[src/rtl/resv_pkg.sv]
// Shared constants and types for the reservation-station scheduler.
package resv_pkg;

   localparam int W_ident = 4;
   localparam int DEPTH   = 8;
   localparam int W_cnt   = 4;

   // All-ones identifier marks an empty slot on candidate and address buses.
   localparam logic [W_ident-1:0] unused_cd = {W_ident{1'b1}};

   typedef enum logic {
      RUN   = 1'b0,
      DRAIN = 1'b1
   } state_t;

   localparam logic PIPE0 = 1'b0;
   localparam logic PIPE1 = 1'b1;

endpackage

[src/rtl/resv_prio_pick.sv]
// Lowest-index finder over a packed candidate bus; lowest index is the oldest cell.
module resv_prio_pick
   import resv_pkg::*;
(
   input  logic [DEPTH*W_ident-1:0] i_cand,
   output logic                     o_valid,
   output logic [W_ident-1:0]       o_idx
);

   always_comb begin
      // NOTE: defaults come first so every path assigns the outputs and no latch is inferred.
      o_valid = 1'b0;
      o_idx   = unused_cd;
      for (int i = DEPTH - 1; i >= 0; i--) begin
         if (i_cand[i*W_ident +: W_ident] != unused_cd) begin
            o_valid = 1'b1;
            o_idx   = W_ident'(i);
         end
      end
   end

endmodule

[src/rtl/resv_sched.sv]
// Reservation-station controller: occupancy, insert/shift addressing and two-pipe issue arbitration.
// Optional performance counters are built when RESV_SCHED_PERF_EN is defined.
module resv_sched
   import resv_pkg::*;
(
   input  logic                     clk,
   input  logic                     clear,
   input  logic                     flush,
   input  logic                     in_valid,
   output logic                     in_ready,
   input  logic [DEPTH*W_ident-1:0] cand0,
   input  logic [DEPTH*W_ident-1:0] cand1,
   input  logic                     pipe0_ready,
   input  logic                     pipe1_ready,
   output logic                     issue0_fire,
   output logic                     issue1_fire,
   output logic [W_ident-1:0]       issue_idx,
   output logic [W_ident-1:0]       addr_insert,
   output logic [W_ident-1:0]       addr_shift,
   output logic                     cell_clear,
`ifdef RESV_SCHED_PERF_EN
   output logic [31:0]              perf_full_stall,
   output logic [31:0]              perf_issue,
`endif
   output logic [W_cnt-1:0]         count
);

   state_t               r_state;
   state_t               w_state_nxt;
   logic                 r_rr;
   logic [W_cnt-1:0]     r_count;

   logic                 w_active;
   logic                 w_v0, w_v1;
   logic [W_ident-1:0]   w_sel0, w_sel1;
   logic                 w_e0, w_e1;
   logic                 w_grant0, w_grant1;
   logic                 w_issue;
   logic                 w_ins;

   resv_prio_pick u_pick0 (
      .i_cand  (cand0),
      .o_valid (w_v0),
      .o_idx   (w_sel0)
   );

   resv_prio_pick u_pick1 (
      .i_cand  (cand1),
      .o_valid (w_v1),
      .o_idx   (w_sel1)
   );

   // State register; clear outranks flush.
   always_ff @(posedge clk) begin
      // NOTE: sequential state uses non-blocking assignments so every register samples pre-edge values.
      if (clear) r_state <= RUN;
      else       r_state <= w_state_nxt;
   end

   always_comb begin
      w_state_nxt = r_state;
      case (r_state)
         RUN:     w_state_nxt = flush ? DRAIN : RUN;
         DRAIN:   w_state_nxt = flush ? DRAIN : RUN;
         default: w_state_nxt = RUN;
      endcase
   end

   // A flush cycle behaves like a DRAIN cycle: cells cleared, no accept, no issue.
   always_comb begin
      w_active   = (r_state == RUN) && !clear && !flush;
      cell_clear = !w_active;
   end

   // Single shift port in the cells limits issue to one grant per cycle.
   always_comb begin
      w_e0     = w_active && w_v0 && pipe0_ready;
      w_e1     = w_active && w_v1 && pipe1_ready;
      w_grant0 = w_e0 && (!w_e1 || (r_rr == PIPE0));
      w_grant1 = w_e1 && (!w_e0 || (r_rr == PIPE1));
      w_issue  = w_grant0 || w_grant1;

      issue0_fire = w_grant0;
      issue1_fire = w_grant1;
      if (w_grant0)      issue_idx = w_sel0;
      else if (w_grant1) issue_idx = w_sel1;
      else               issue_idx = unused_cd;
      addr_shift = issue_idx;
   end

   // With a simultaneous issue the stack compacts by one, so the new uop lands one slot lower.
   always_comb begin
      in_ready = w_active && ((r_count < W_cnt'(DEPTH)) || w_issue);
      w_ins    = in_valid && in_ready;
      if (w_ins && w_issue) addr_insert = W_ident'(r_count - W_cnt'(1));
      else if (w_ins)       addr_insert = W_ident'(r_count);
      else                  addr_insert = unused_cd;
   end

   always_ff @(posedge clk) begin
      if (clear) begin
         r_rr    <= PIPE0;
         r_count <= '0;
      end else begin
         if (w_e0 && w_e1) r_rr <= ~r_rr;
         if (flush) r_count <= '0;
         else       r_count <= r_count + W_cnt'(w_ins) - W_cnt'(w_issue);
      end
   end

   assign count = r_count;

`ifdef RESV_SCHED_PERF_EN
   logic [31:0] r_perf_full_stall;
   logic [31:0] r_perf_issue;

   always_ff @(posedge clk) begin
      if (clear) begin
         r_perf_full_stall <= '0;
         r_perf_issue      <= '0;
      end else begin
         if (in_valid && !in_ready) r_perf_full_stall <= r_perf_full_stall + 32'd1;
         if (w_issue)               r_perf_issue      <= r_perf_issue + 32'd1;
      end
   end

   assign perf_full_stall = r_perf_full_stall;
   assign perf_issue      = r_perf_issue;
`endif

endmodule

[config.mk]
export PLATFORM = asap7
export DESIGN_NAME = resv_sched
export DESIGN_NICKNAME = d
export VERILOG_FILES = /design/src/rtl/resv_pkg.sv /design/src/rtl/resv_prio_pick.sv /design/src/rtl/resv_sched.sv
export SDC_FILE = /design/constraint.sdc
export NUM_CORES = 1
export LEC_CHECK = 0
export BUFFER_PORTS_ARGS = -buffer_cell BUFx2_ASAP7_75t_R
export CORE_ASPECT_RATIO = 1.4
export CORE_MARGIN = 1
export CORE_UTILIZATION = 37
export CORNER = BC
export DETAILED_ROUTE_END_ITERATION = 8
export PLACE_DENSITY_LB_ADDON = 0.15
export REMOVE_ABC_BUFFERS = 1
export SLEW_MARGIN = 30
export SYNTH_ARGS = -nofsm -noshare
export SYNTH_HDL_FRONTEND = slang
export SYNTH_HIERARCHICAL = 1
export SYNTH_MINIMUM_KEEP_SIZE = 0
export SYNTH_SLANG_ARGS = --single-unit
[constraint.sdc]
# times in ps, capacitances in fF
create_clock -name clk -period 315 [get_ports clk]
set_clock_uncertainty 15 [all_clocks]
set_input_delay 78.75 -clock clk [delete_from_list [all_inputs] [get_ports clk]]
set_output_delay 78.75 -clock clk [all_outputs]
set_load 1 [all_outputs]
==> results of run 1 <==
-- cell families (layout without fill, tap and decap cells) --
kind of cell	Yosys count	in the layout	share of synthesized area
fa+ha+maj	1	1	0.01426
simple gates	76	76	0.5234
xor+xnor	3	3	0.03360
flops	6	6	0.1222
compound gates	26	26	0.2475
buf+inv	13	151	0.05906
-- worst max-delay path by stage --
stage | from | to | slack, ps | depth (start not counted)
6_report | cand1[22] | addr_insert[2] | -38 | 10
2_1_floorplan | cand1[15] | count[2] | -35 | 11
3_5_place_dp | cand1[11] | addr_insert[2] | -49 | 10
3_3_place_gp | cand1[11] | addr_insert[2] | -45 | 10
4_1_cts | cand0[14] | addr_insert[2] | -36 | 10
5_1_grt | cand1[22] | addr_insert[2] | -43 | 10
-- sequential cells by signal, indices dropped and copies added (netlist names) --
register  flops
r_rr          1
r_state       1
count         4
-- synth_stat cells, types with 2 or more instances --
| library cell | n | area (um^2) |
|---|---|---|
| AND2x2 | 9 | 0.7873 |
| AND2x4 | 2 | 0.2916 |
| AND3x1 | 9 | 0.7873 |
| AND4x1 | 15 | 1.531 |
| AND4x2 | 9 | 1.050 |
| AO211x2 | 3 | 0.6998 |
| AO21x1 | 6 | 0.5249 |
| AOI21x1 | 3 | 0.3499 |
| BUFx2 | 4 | 0.2916 |
| DFFHQNx1 | 6 | 1.750 |
| INVx1 | 6 | 0.2624 |
| NAND2x1 | 19 | 1.662 |
| OA211x2 | 5 | 0.5832 |
| OA21x2 | 3 | 0.3062 |
| OA31x2 | 3 | 0.6561 |
| OR2x2 | 2 | 0.1750 |
| OR3x1 | 6 | 0.5249 |
| XNOR2x2 | 3 | 0.4811 |
-- per-layer routing --
layer	part of all wire	vias to the layer above	global-route usage	wire length [um]
M2	0.24	853	0.1177	117
M7	0	-	0	0
M1	-	744	-	-
M4	0.13	51	0.05130	62
M3	0.52	126	0.1931	252
M6	0	0	0	0
M5	0.11	2	0.06703	52
-- report_power, final --
part	total (mW)	switching, mW	internal [mW]
registers	0.0333	0.00262	0.0307
clock network	0.0236	0.0109	0.0127
logic	0.0768	0.0272	0.0496
total	0.134	0.0407	0.0929
-- layout make-up --
cell class / instances / area share
tap: 52 / 0.05353
inverter: 7 / 0.01184
timing repair buffer: 141 / 0.4323
clock buffer: 3 / 0.007720
sequential: 6 / 0.06176
multi-input combinational: 106 / 0.4328
-- stage by stage --
step	hold WS, ps	cells	TNS [ps]	setup WS (ps)	power, mW
6_report	41.66	315	-381.9	-38.16	0.1336
5_1_grt	42.98	315	-460.9	-42.78	0.1389
3_5_place_dp	39.44	299	-589.9	-48.99	0.09978
4_1_cts	40.51	311	-404.3	-36.18	0.1301
2_1_floorplan	34.83	119	-228.9	-34.65	0.06009
3_3_place_gp	39.05	299	-539.4	-45.15	0.09881
-- critical path, stage by stage --
cell and delay (ps):
BUFx4f 10, AND4x1 26, AND4x2 31, NAND2x2 8, AO22x2 22, BUFx6f 14, AND3x4 21, OR3x1 19
AO21x1 15, BUFx3 13
-- timing repair --
action                     in CTS  in global routing
setup buffers                   9                  4
resized for setup              33                 34
setup endpoints to repair      16                 16
pin swaps                      28                 20
==> impl_metrics.env, run 1 <==
export IMPL_outcome="finished, violations left"
export IMPL_violations="setup timing"
export IMPL_wl_um=484
export IMPL_clk_transition_reported_paths_ps=9
export IMPL_nFillCells=209
export IMPL_die_width_um=7.257
export IMPL_portBuffers=89
export IMPL_drv_cap=0
export IMPL_cts_max_level=1
export IMPL_cp_required_ps=221
export IMPL_gp_congestion=0.5266
export IMPL_p_per_area_mw_per_mm2=4716
export IMPL_slew_violations=0
export IMPL_grt_usage=0.08849
export IMPL_netlist_instances=125
export IMPL_dpl_cell_area_um2=25.21
export IMPL_r2r_start="r_state"
export IMPL_grt_max_degree=15
export IMPL_first_global_vias=1930
export IMPL_numCtsBuffers=3
export IMPL_via_count=1776
export IMPL_yosys_cell_types_count=30
export IMPL_hold_viol_final=0
export IMPL_root_buffer="BUFx2"
export IMPL_clock_fmax_mhz=2832
export IMPL_final_layout_size_suffix_gt1_frac=0.7338
export IMPL_viasPerCell=5.638
export IMPL_syn_to_final_growth_pct=97.86
export IMPL_drc=0
export IMPL_min_to="count[0]"
export IMPL_fp_dieH_um=9.360
export IMPL_final_core_util=0.7784
export IMPL_cp_start_kind="primary input"
export IMPL_period_needed_ps=353.2
export IMPL_holdCritStartpoint="count[0]"
export IMPL_worst_slew_pin_slew_ps=66.50
export IMPL_yosys_register_bits=6
export IMPL_coreArea_um2=36.39
export IMPL_wl_per_cell_um=1.537
export IMPL_synthFlopType="DFFHQNx1"
export IMPL_hold_buffers=0
export IMPL_r2r_slack_ps=67
export IMPL_arrival_ps=259
export IMPL_grt_overflow_total=0
export IMPL_rr_endpoint="count[2]"
export IMPL_ir_worst_vdd_mv=1.702
export IMPL_fin_area_um2=28.33
export IMPL_pin_count=90
export IMPL_grt_first_pass_wirelength_um=772
export IMPL_mostFrequentLayoutCells="BUFx3, BUFx2, NAND2x1, AND4x1, AND4x2"
export IMPL_finalCritPeriodShare=1.121
export IMPL_start_util=0.3934
export IMPL_leakagePower_nw=21.53
export IMPL_hp_class="flop to flop"
export IMPL_clkLatencyLatePin_ps=27
export IMPL_worst_r2r_cell_count=8
export IMPL_crit_path_end_kind="output pin"
export IMPL_multiInputGateArea_um2=12.26
export IMPL_cts_tree="built"
export IMPL_yosysWarnings=34
export IMPL_diodes=0
export IMPL_hpwl_um=418.1
export IMPL_final_common_cell="BUFx3"
export IMPL_report_final_setup_viol=15
export IMPL_min_path_cells=1
export IMPL_ys_seq_area_frac=0.1222
export IMPL_die_area_um2=67.93
export IMPL_cts_sinks=6
export IMPL_seqCellArea_um2=1.750
export IMPL_drt_initial_drc_count=28
export IMPL_async_reset_ff_frac=0
export IMPL_nets=336
export IMPL_crit_fanout=4
export IMPL_clockBufferDepth=2
export IMPL_grt_setup_unrepaired="true"
export IMPL_first_pass_iters=2
export IMPL_synth_area_per_cell_um2=0.1145
export IMPL_ant_nets=0
export IMPL_slew_headroom=0.7922
export IMPL_netlist_area_um2=14.32
export IMPL_worstSetupPathType="primary input to output pin"
export IMPL_row_count=26
export IMPL_setup_slack_ps=-38.16
(Power assumes the default switching activity.)
==> run 2, diff against run 1 <==
--- a/config.mk
+++ b/config.mk
@@ -11,8 +11,10 @@
 export CORE_UTILIZATION = 37
 export CORNER = BC
 export DETAILED_ROUTE_END_ITERATION = 8
+export GPL_TIMING_DRIVEN = 0
 export PLACE_DENSITY_LB_ADDON = 0.15
 export REMOVE_ABC_BUFFERS = 1
+export SKIP_LAST_GASP = 1
 export SLEW_MARGIN = 30
 export SYNTH_ARGS = -nofsm -noshare
 export SYNTH_HDL_FRONTEND = slang
==> run 2 against run 1 <==
The run still ends with setup timing unresolved. Setup slack better by 2.7 ps. Sequential share of layout area grew 0.76 points. Final cell count fell by 10%. Final area down 11%. Non-clock buffer count shrank 33. Die area is the same. Critical path depth decreased by 1. Via count decreased by 7.2%. Core utilization down 8.5 points. First-iteration DRC count is 25% lower. Register-to-register slack worse by 4 ps. Largest cell class unchanged.
==> impl_metrics.env, run 2 (synthesized netlist as in run 1, its figures left out) <==
export IMPL_worst_slew_pin_slew_ps=65.92
export IMPL_wl_per_cell_um=1.592
export IMPL_hold_viol_final=0
export IMPL_report_final_setup_viol=15
export IMPL_diodes=0
export IMPL_die_width_um=7.257
export IMPL_wl_um=449
export IMPL_period_needed_ps=350.4
export IMPL_cp_start_kind="primary input"
export IMPL_slew_violations=0
export IMPL_outcome="finished, violations left"
export IMPL_portBuffers=89
export IMPL_pin_count=90
export IMPL_via_count=1649
export IMPL_cts_sinks=6
export IMPL_viasPerCell=5.848
export IMPL_m2_length_um=106
export IMPL_root_buffer="BUFx2"
export IMPL_coreArea_um2=36.39
export IMPL_wl_m3_um=233
export IMPL_arrival_ps=257
export IMPL_crit_fanout=5
export IMPL_worstSetupPathType="primary input to output pin"
export IMPL_start_util=0.3934
export IMPL_finalCritPeriodShare=1.112
export IMPL_slew_headroom=0.7940
export IMPL_clk_transition_reported_paths_ps=9
export IMPL_first_pass_iters=2
export IMPL_final_layout_size_suffix_gt1_frac=0.6957
export IMPL_mostFrequentLayoutCells="BUFx2, BUFx3, NAND2x1, AND4x1, AND4x2"
export IMPL_clock_fmax_mhz=2854
export IMPL_clkLatencyLatePin_ps=26
export IMPL_largest_reg_flops=4
export IMPL_drc=0
export IMPL_multiInputGateArea_um2=12.19
export IMPL_gp_congestion=0.5329
export IMPL_hp_class="flop to flop"
export IMPL_numCtsBuffers=3
export IMPL_ir_worst_vdd_mv=2.214
export IMPL_grt_max_degree=15
export IMPL_seqCellArea_um2=1.750
export IMPL_cp_required_ps=221
export IMPL_leakagePower_nw=18.08
export IMPL_cts_max_level=1
export IMPL_hold_buffers=0
export IMPL_final_common_cell="BUFx2"
export IMPL_drv_cap=0
export IMPL_cts_tree="built"
export IMPL_p_per_area_mw_per_mm2=4821
export IMPL_hpwl_um=381.7
export IMPL_ant_nets=0
export IMPL_grt_setup_unrepaired="true"
export IMPL_grt_overflow_total=0
export IMPL_nFillCells=212
export IMPL_fp_dieH_um=9.360
export IMPL_grt_usage=0.07937
export IMPL_clockBufferDepth=2
export IMPL_syn_to_final_growth_pct=76.27
export IMPL_final_core_util=0.6935
export IMPL_grt_first_pass_wirelength_um=702
export IMPL_drt_initial_drc_count=21
export IMPL_row_count=26
export IMPL_nets=303
export IMPL_first_global_vias=1846
export IMPL_crit_path_end_kind="output pin"
export IMPL_setup_slack_ps=-35.42
export IMPL_fin_setup_tns_ps=-335.5
export IMPL_wl_m4_um=62
export IMPL_violations="setup timing"
export IMPL_die_area_um2=67.93
[run 2: what timing repair did]
item | CTS | global route
gates resized for setup | 36 | 19
setup buffers | 15 | 4
pin swaps | 28 | 11
endpoints found under the setup margin | 15 | 15
[run 2: layout make-up]
type | count | area share
sequential | 6 | 0.06932
tap | 52 | 0.06008
inverter | 7 | 0.01271
multi-input combinational | 106 | 0.4830
timing repair buffer | 108 | 0.3663
clock buffer | 3 | 0.008666
[run 2: worst paths after layout]
path | slack [ps] | depth (start not counted) | start | to
hold reg to reg | 39 | 1 | count[0] | count[0]
setup reg to reg | 63 | 8 | r_state | count[2]
hold / removal | 39 | 1 | count[0] | count[0]
setup / recovery | -35 | 9 | cand1[7] | addr_insert[2]
[run 2: per-layer routing]
layer | share of wire | track usage | vias to the layer above
M1 | - | - | 678
M7 | 0 | 0 | -
M6 | 0 | 0 | 0
M2 | 0.24 | 0.09723 | 810
M5 | 0.10 | 0.05424 | 2
M3 | 0.52 | 0.1777 | 114
M4 | 0.14 | 0.05510 | 45
[run 2: where the power goes]
group	leakage [nW]	total (mW)	internal, mW	switching, mW
clock network	0.130	0.0228	0.0126	0.0102
logic	17.0	0.0657	0.0408	0.0249
registers	0.980	0.0332	0.0307	0.00246
[run 2: critical path, cell delays in order]
cell     delay, ps
BUFx12f          9
AND4x2          26
AND4x2          30
NAND2x2          9
AO22x2          28
AND3x4          26
OR3x1           21
AO21x1          15
BUFx3           13
[run 2: per-stage QoR]
stage | hold WS (ps) | instances | power, mW | worst slack (ps) | cell area [um^2]
floorplan | 34.83 | 119 | 0.06009 | -34.65 | 13.79
global placement | 38.98 | 260 | 0.08832 | -61.22 | 21.80
detailed placement | 38.51 | 260 | 0.08918 | -64.66 | 21.80
CTS | 39.06 | 278 | 0.1181 | -34.60 | 24.33
global route | 40.35 | 282 | 0.1255 | -39.79 | 25.24
finish | 39.23 | 282 | 0.1217 | -35.42 | 25.24
==> run 3, diff against run 2 <==
--- a/config.mk
+++ b/config.mk
@@ -5,12 +5,12 @@
 export SDC_FILE = /design/constraint.sdc
 export NUM_CORES = 1
 export LEC_CHECK = 0
-export BUFFER_PORTS_ARGS = -buffer_cell BUFx2_ASAP7_75t_R
 export CORE_ASPECT_RATIO = 1.4
 export CORE_MARGIN = 1
-export CORE_UTILIZATION = 37
+export CORE_UTILIZATION = 51
 export CORNER = BC
 export DETAILED_ROUTE_END_ITERATION = 8
+export DONT_BUFFER_PORTS = 1
 export GPL_TIMING_DRIVEN = 0
 export PLACE_DENSITY_LB_ADDON = 0.15
 export REMOVE_ABC_BUFFERS = 1
==> run 3 against run 2 <==
The flow still finishes with violations (setup timing). Final area is 30% lower. Count of clock-buffer cells in the layout unchanged. Die area is 21% lower. Fmax up 7.4%. Critical endpoint unchanged. Register-to-register slack is essentially flat. Via count down 25%.
==> impl_metrics.env, run 3 (synthesized netlist as in run 1, its figures left out) <==
export IMPL_outcome="finished, violations left"
export IMPL_violations="setup timing"
export IMPL_min_path_cells=1
export IMPL_diodes=0
export IMPL_finalCritPeriodShare=1.035
export IMPL_slew_headroom=0.7439
export IMPL_wl_per_cell_um=1.940
export IMPL_cp_start_kind="primary input"
export IMPL_seqCellArea_um2=1.750
export IMPL_mostFrequentLayoutCells="NAND2x1, BUFx3, AND4x1, AND4x2, AND2x2"
export IMPL_fin_setup_tns_ps=-67.12
export IMPL_m2_length_um=85
export IMPL_start_util=0.5444
export IMPL_final_common_cell="NAND2x1"
export IMPL_crit_path_cell_trace="AND4x2 > AND4x2 > NAND2x2 > AO22x2 > AND3x4 > OR3x1 > AO21x1"
export IMPL_viasPerCell=6.776
export IMPL_r2r_start="r_state"
export IMPL_clock_fmax_mhz=3066
export IMPL_nFillCells=145
export IMPL_slew_violations=0
export IMPL_cts_sinks=6
export IMPL_worst_hold_slack_ps=39.02
export IMPL_via_count=1240
export IMPL_leakagePower_nw=12.49
export IMPL_portBuffers=0
export IMPL_cp_required_ps=221
export IMPL_clockBufferDepth=2
export IMPL_hp_class="primary input to flop"
export IMPL_syn_to_final_growth_pct=22.81
export IMPL_report_final_setup_viol=11
export IMPL_first_pass_iters=4
export IMPL_ir_worst_vdd_mv=3.641
export IMPL_gp_congestion=0.5255
export IMPL_hpwl_um=300
export IMPL_largest_reg_flops=4
export IMPL_cpPeakStageDelay_ps=31
export IMPL_clkLatencyLatePin_ps=26
export IMPL_setup_slack_ps=-11.16
export IMPL_row_count=22
export IMPL_fp_dieH_um=8.269
export IMPL_drc=0
export IMPL_hold_buffers=0
export IMPL_multiInputGateArea_um2=12.55
export IMPL_final_core_util=0.6685
export IMPL_drv_cap=0
export IMPL_ant_nets=0
export IMPL_cts_max_level=1
export IMPL_final_layout_size_suffix_gt1_frac=0.4892
export IMPL_root_buffer="BUFx2"
export IMPL_r2r_slack_ps=62
export IMPL_numCtsBuffers=3
export IMPL_worst_slew_pin_slew_ps=81.94
export IMPL_cp_common_cell="AND4x2"
export IMPL_p_per_area_mw_per_mm2=5098
export IMPL_die_width_um=6.478
export IMPL_grt_overflow_total=0
export IMPL_worstSetupPathType="primary input to output pin"
export IMPL_wl_m3_um=166
export IMPL_worst_r2r_cell_count=8
export IMPL_holdCritStartpoint="flush"
export IMPL_grt_usage=0.08120
export IMPL_pin_count=90
export IMPL_period_needed_ps=326.2
export IMPL_wl_um=355
export IMPL_grt_max_degree=16
export IMPL_clk_transition_reported_paths_ps=9
export IMPL_nets=212
export IMPL_arrival_ps=232
export IMPL_crit_fanout=4
export IMPL_cts_tree="built"
export IMPL_drt_initial_drc_count=24
export IMPL_min_to="r_state"
export IMPL_crit_path_end_kind="output pin"
export IMPL_slowest_stage="AND4x2"
export IMPL_hold_viol_final=0
export IMPL_coreArea_um2=26.30
export IMPL_grt_first_pass_wirelength_um=556
export IMPL_first_global_vias=1459
export IMPL_rr_endpoint="count[2]"
export IMPL_die_area_um2=53.57
export IMPL_wl_m4_um=59
export IMPL_grt_setup_unrepaired="true"
-- run 3: metal layers --
layer | track usage | vias to the layer above | part of all wire
M1 | - | 497 | -
M2 | 0.1144 | 591 | 0.24
M3 | 0.1675 | 101 | 0.47
M4 | 0.06240 | 51 | 0.17
M5 | 0.05604 | 0 | 0.12
M6 | 0 | 0 | 0
M7 | 0 | - | 0
-- run 3: metrics by stage --
step	instances	setup slack, ps	power, mW	area, um^2
after floorplan	119	-34.65	0.06009	13.79
after global placement	163	-46.86	0.06221	15.08
after detailed placement	163	-49.16	0.06250	15.08
after CTS	179	-14.24	0.08917	17.09
after global routing	183	-14.53	0.09295	17.58
final	183	-11.16	0.08964	17.58
-- run 3: worst max-delay path, delay by kind of cell --
kind	cells	cell delay, ps
AND/OR/NAND/NOR	5	109
AO/OA/AOI/OAI	2	43
-- run 3: worst max path at each step --
stage | to | from | slack (ps)
finish | addr_insert[2] | cand1[15] | -11
global route | addr_insert[2] | cand1[15] | -15
CTS | addr_insert[2] | cand1[6] | -14
detailed placement | count[2] | cand1[15] | -49
global placement | count[2] | cand1[15] | -47
floorplan | count[2] | cand1[15] | -35
-- run 3: where the power goes --
group | internal [mW] | leakage (nW) | switching, mW | total, mW
Combinational | 0.0172 | 11.4 | 0.0162 | 0.0335
Sequential | 0.0307 | 0.980 | 0.00278 | 0.0335
Clock | 0.0126 | 0.130 | 0.0100 | 0.0227
-- run 3: what timing repair did --
action,CTS,global route
endpoints found under the setup margin,13,11
hold endpoints to repair,0,0
setup buffers,12,4
cloned,1,0
pin swaps,18,11
gates resized for setup,9,1
-- run 3: cell type report --
| type | instances | area share |
|---|---|---|
| clock buffers | 3 | 0.01244 |
| repair buffers | 16 | 0.08292 |
| well taps | 44 | 0.07297 |
| multi-input cells | 107 | 0.7139 |
| inverters | 7 | 0.01824 |
| flip-flops and latches | 6 | 0.09950 |
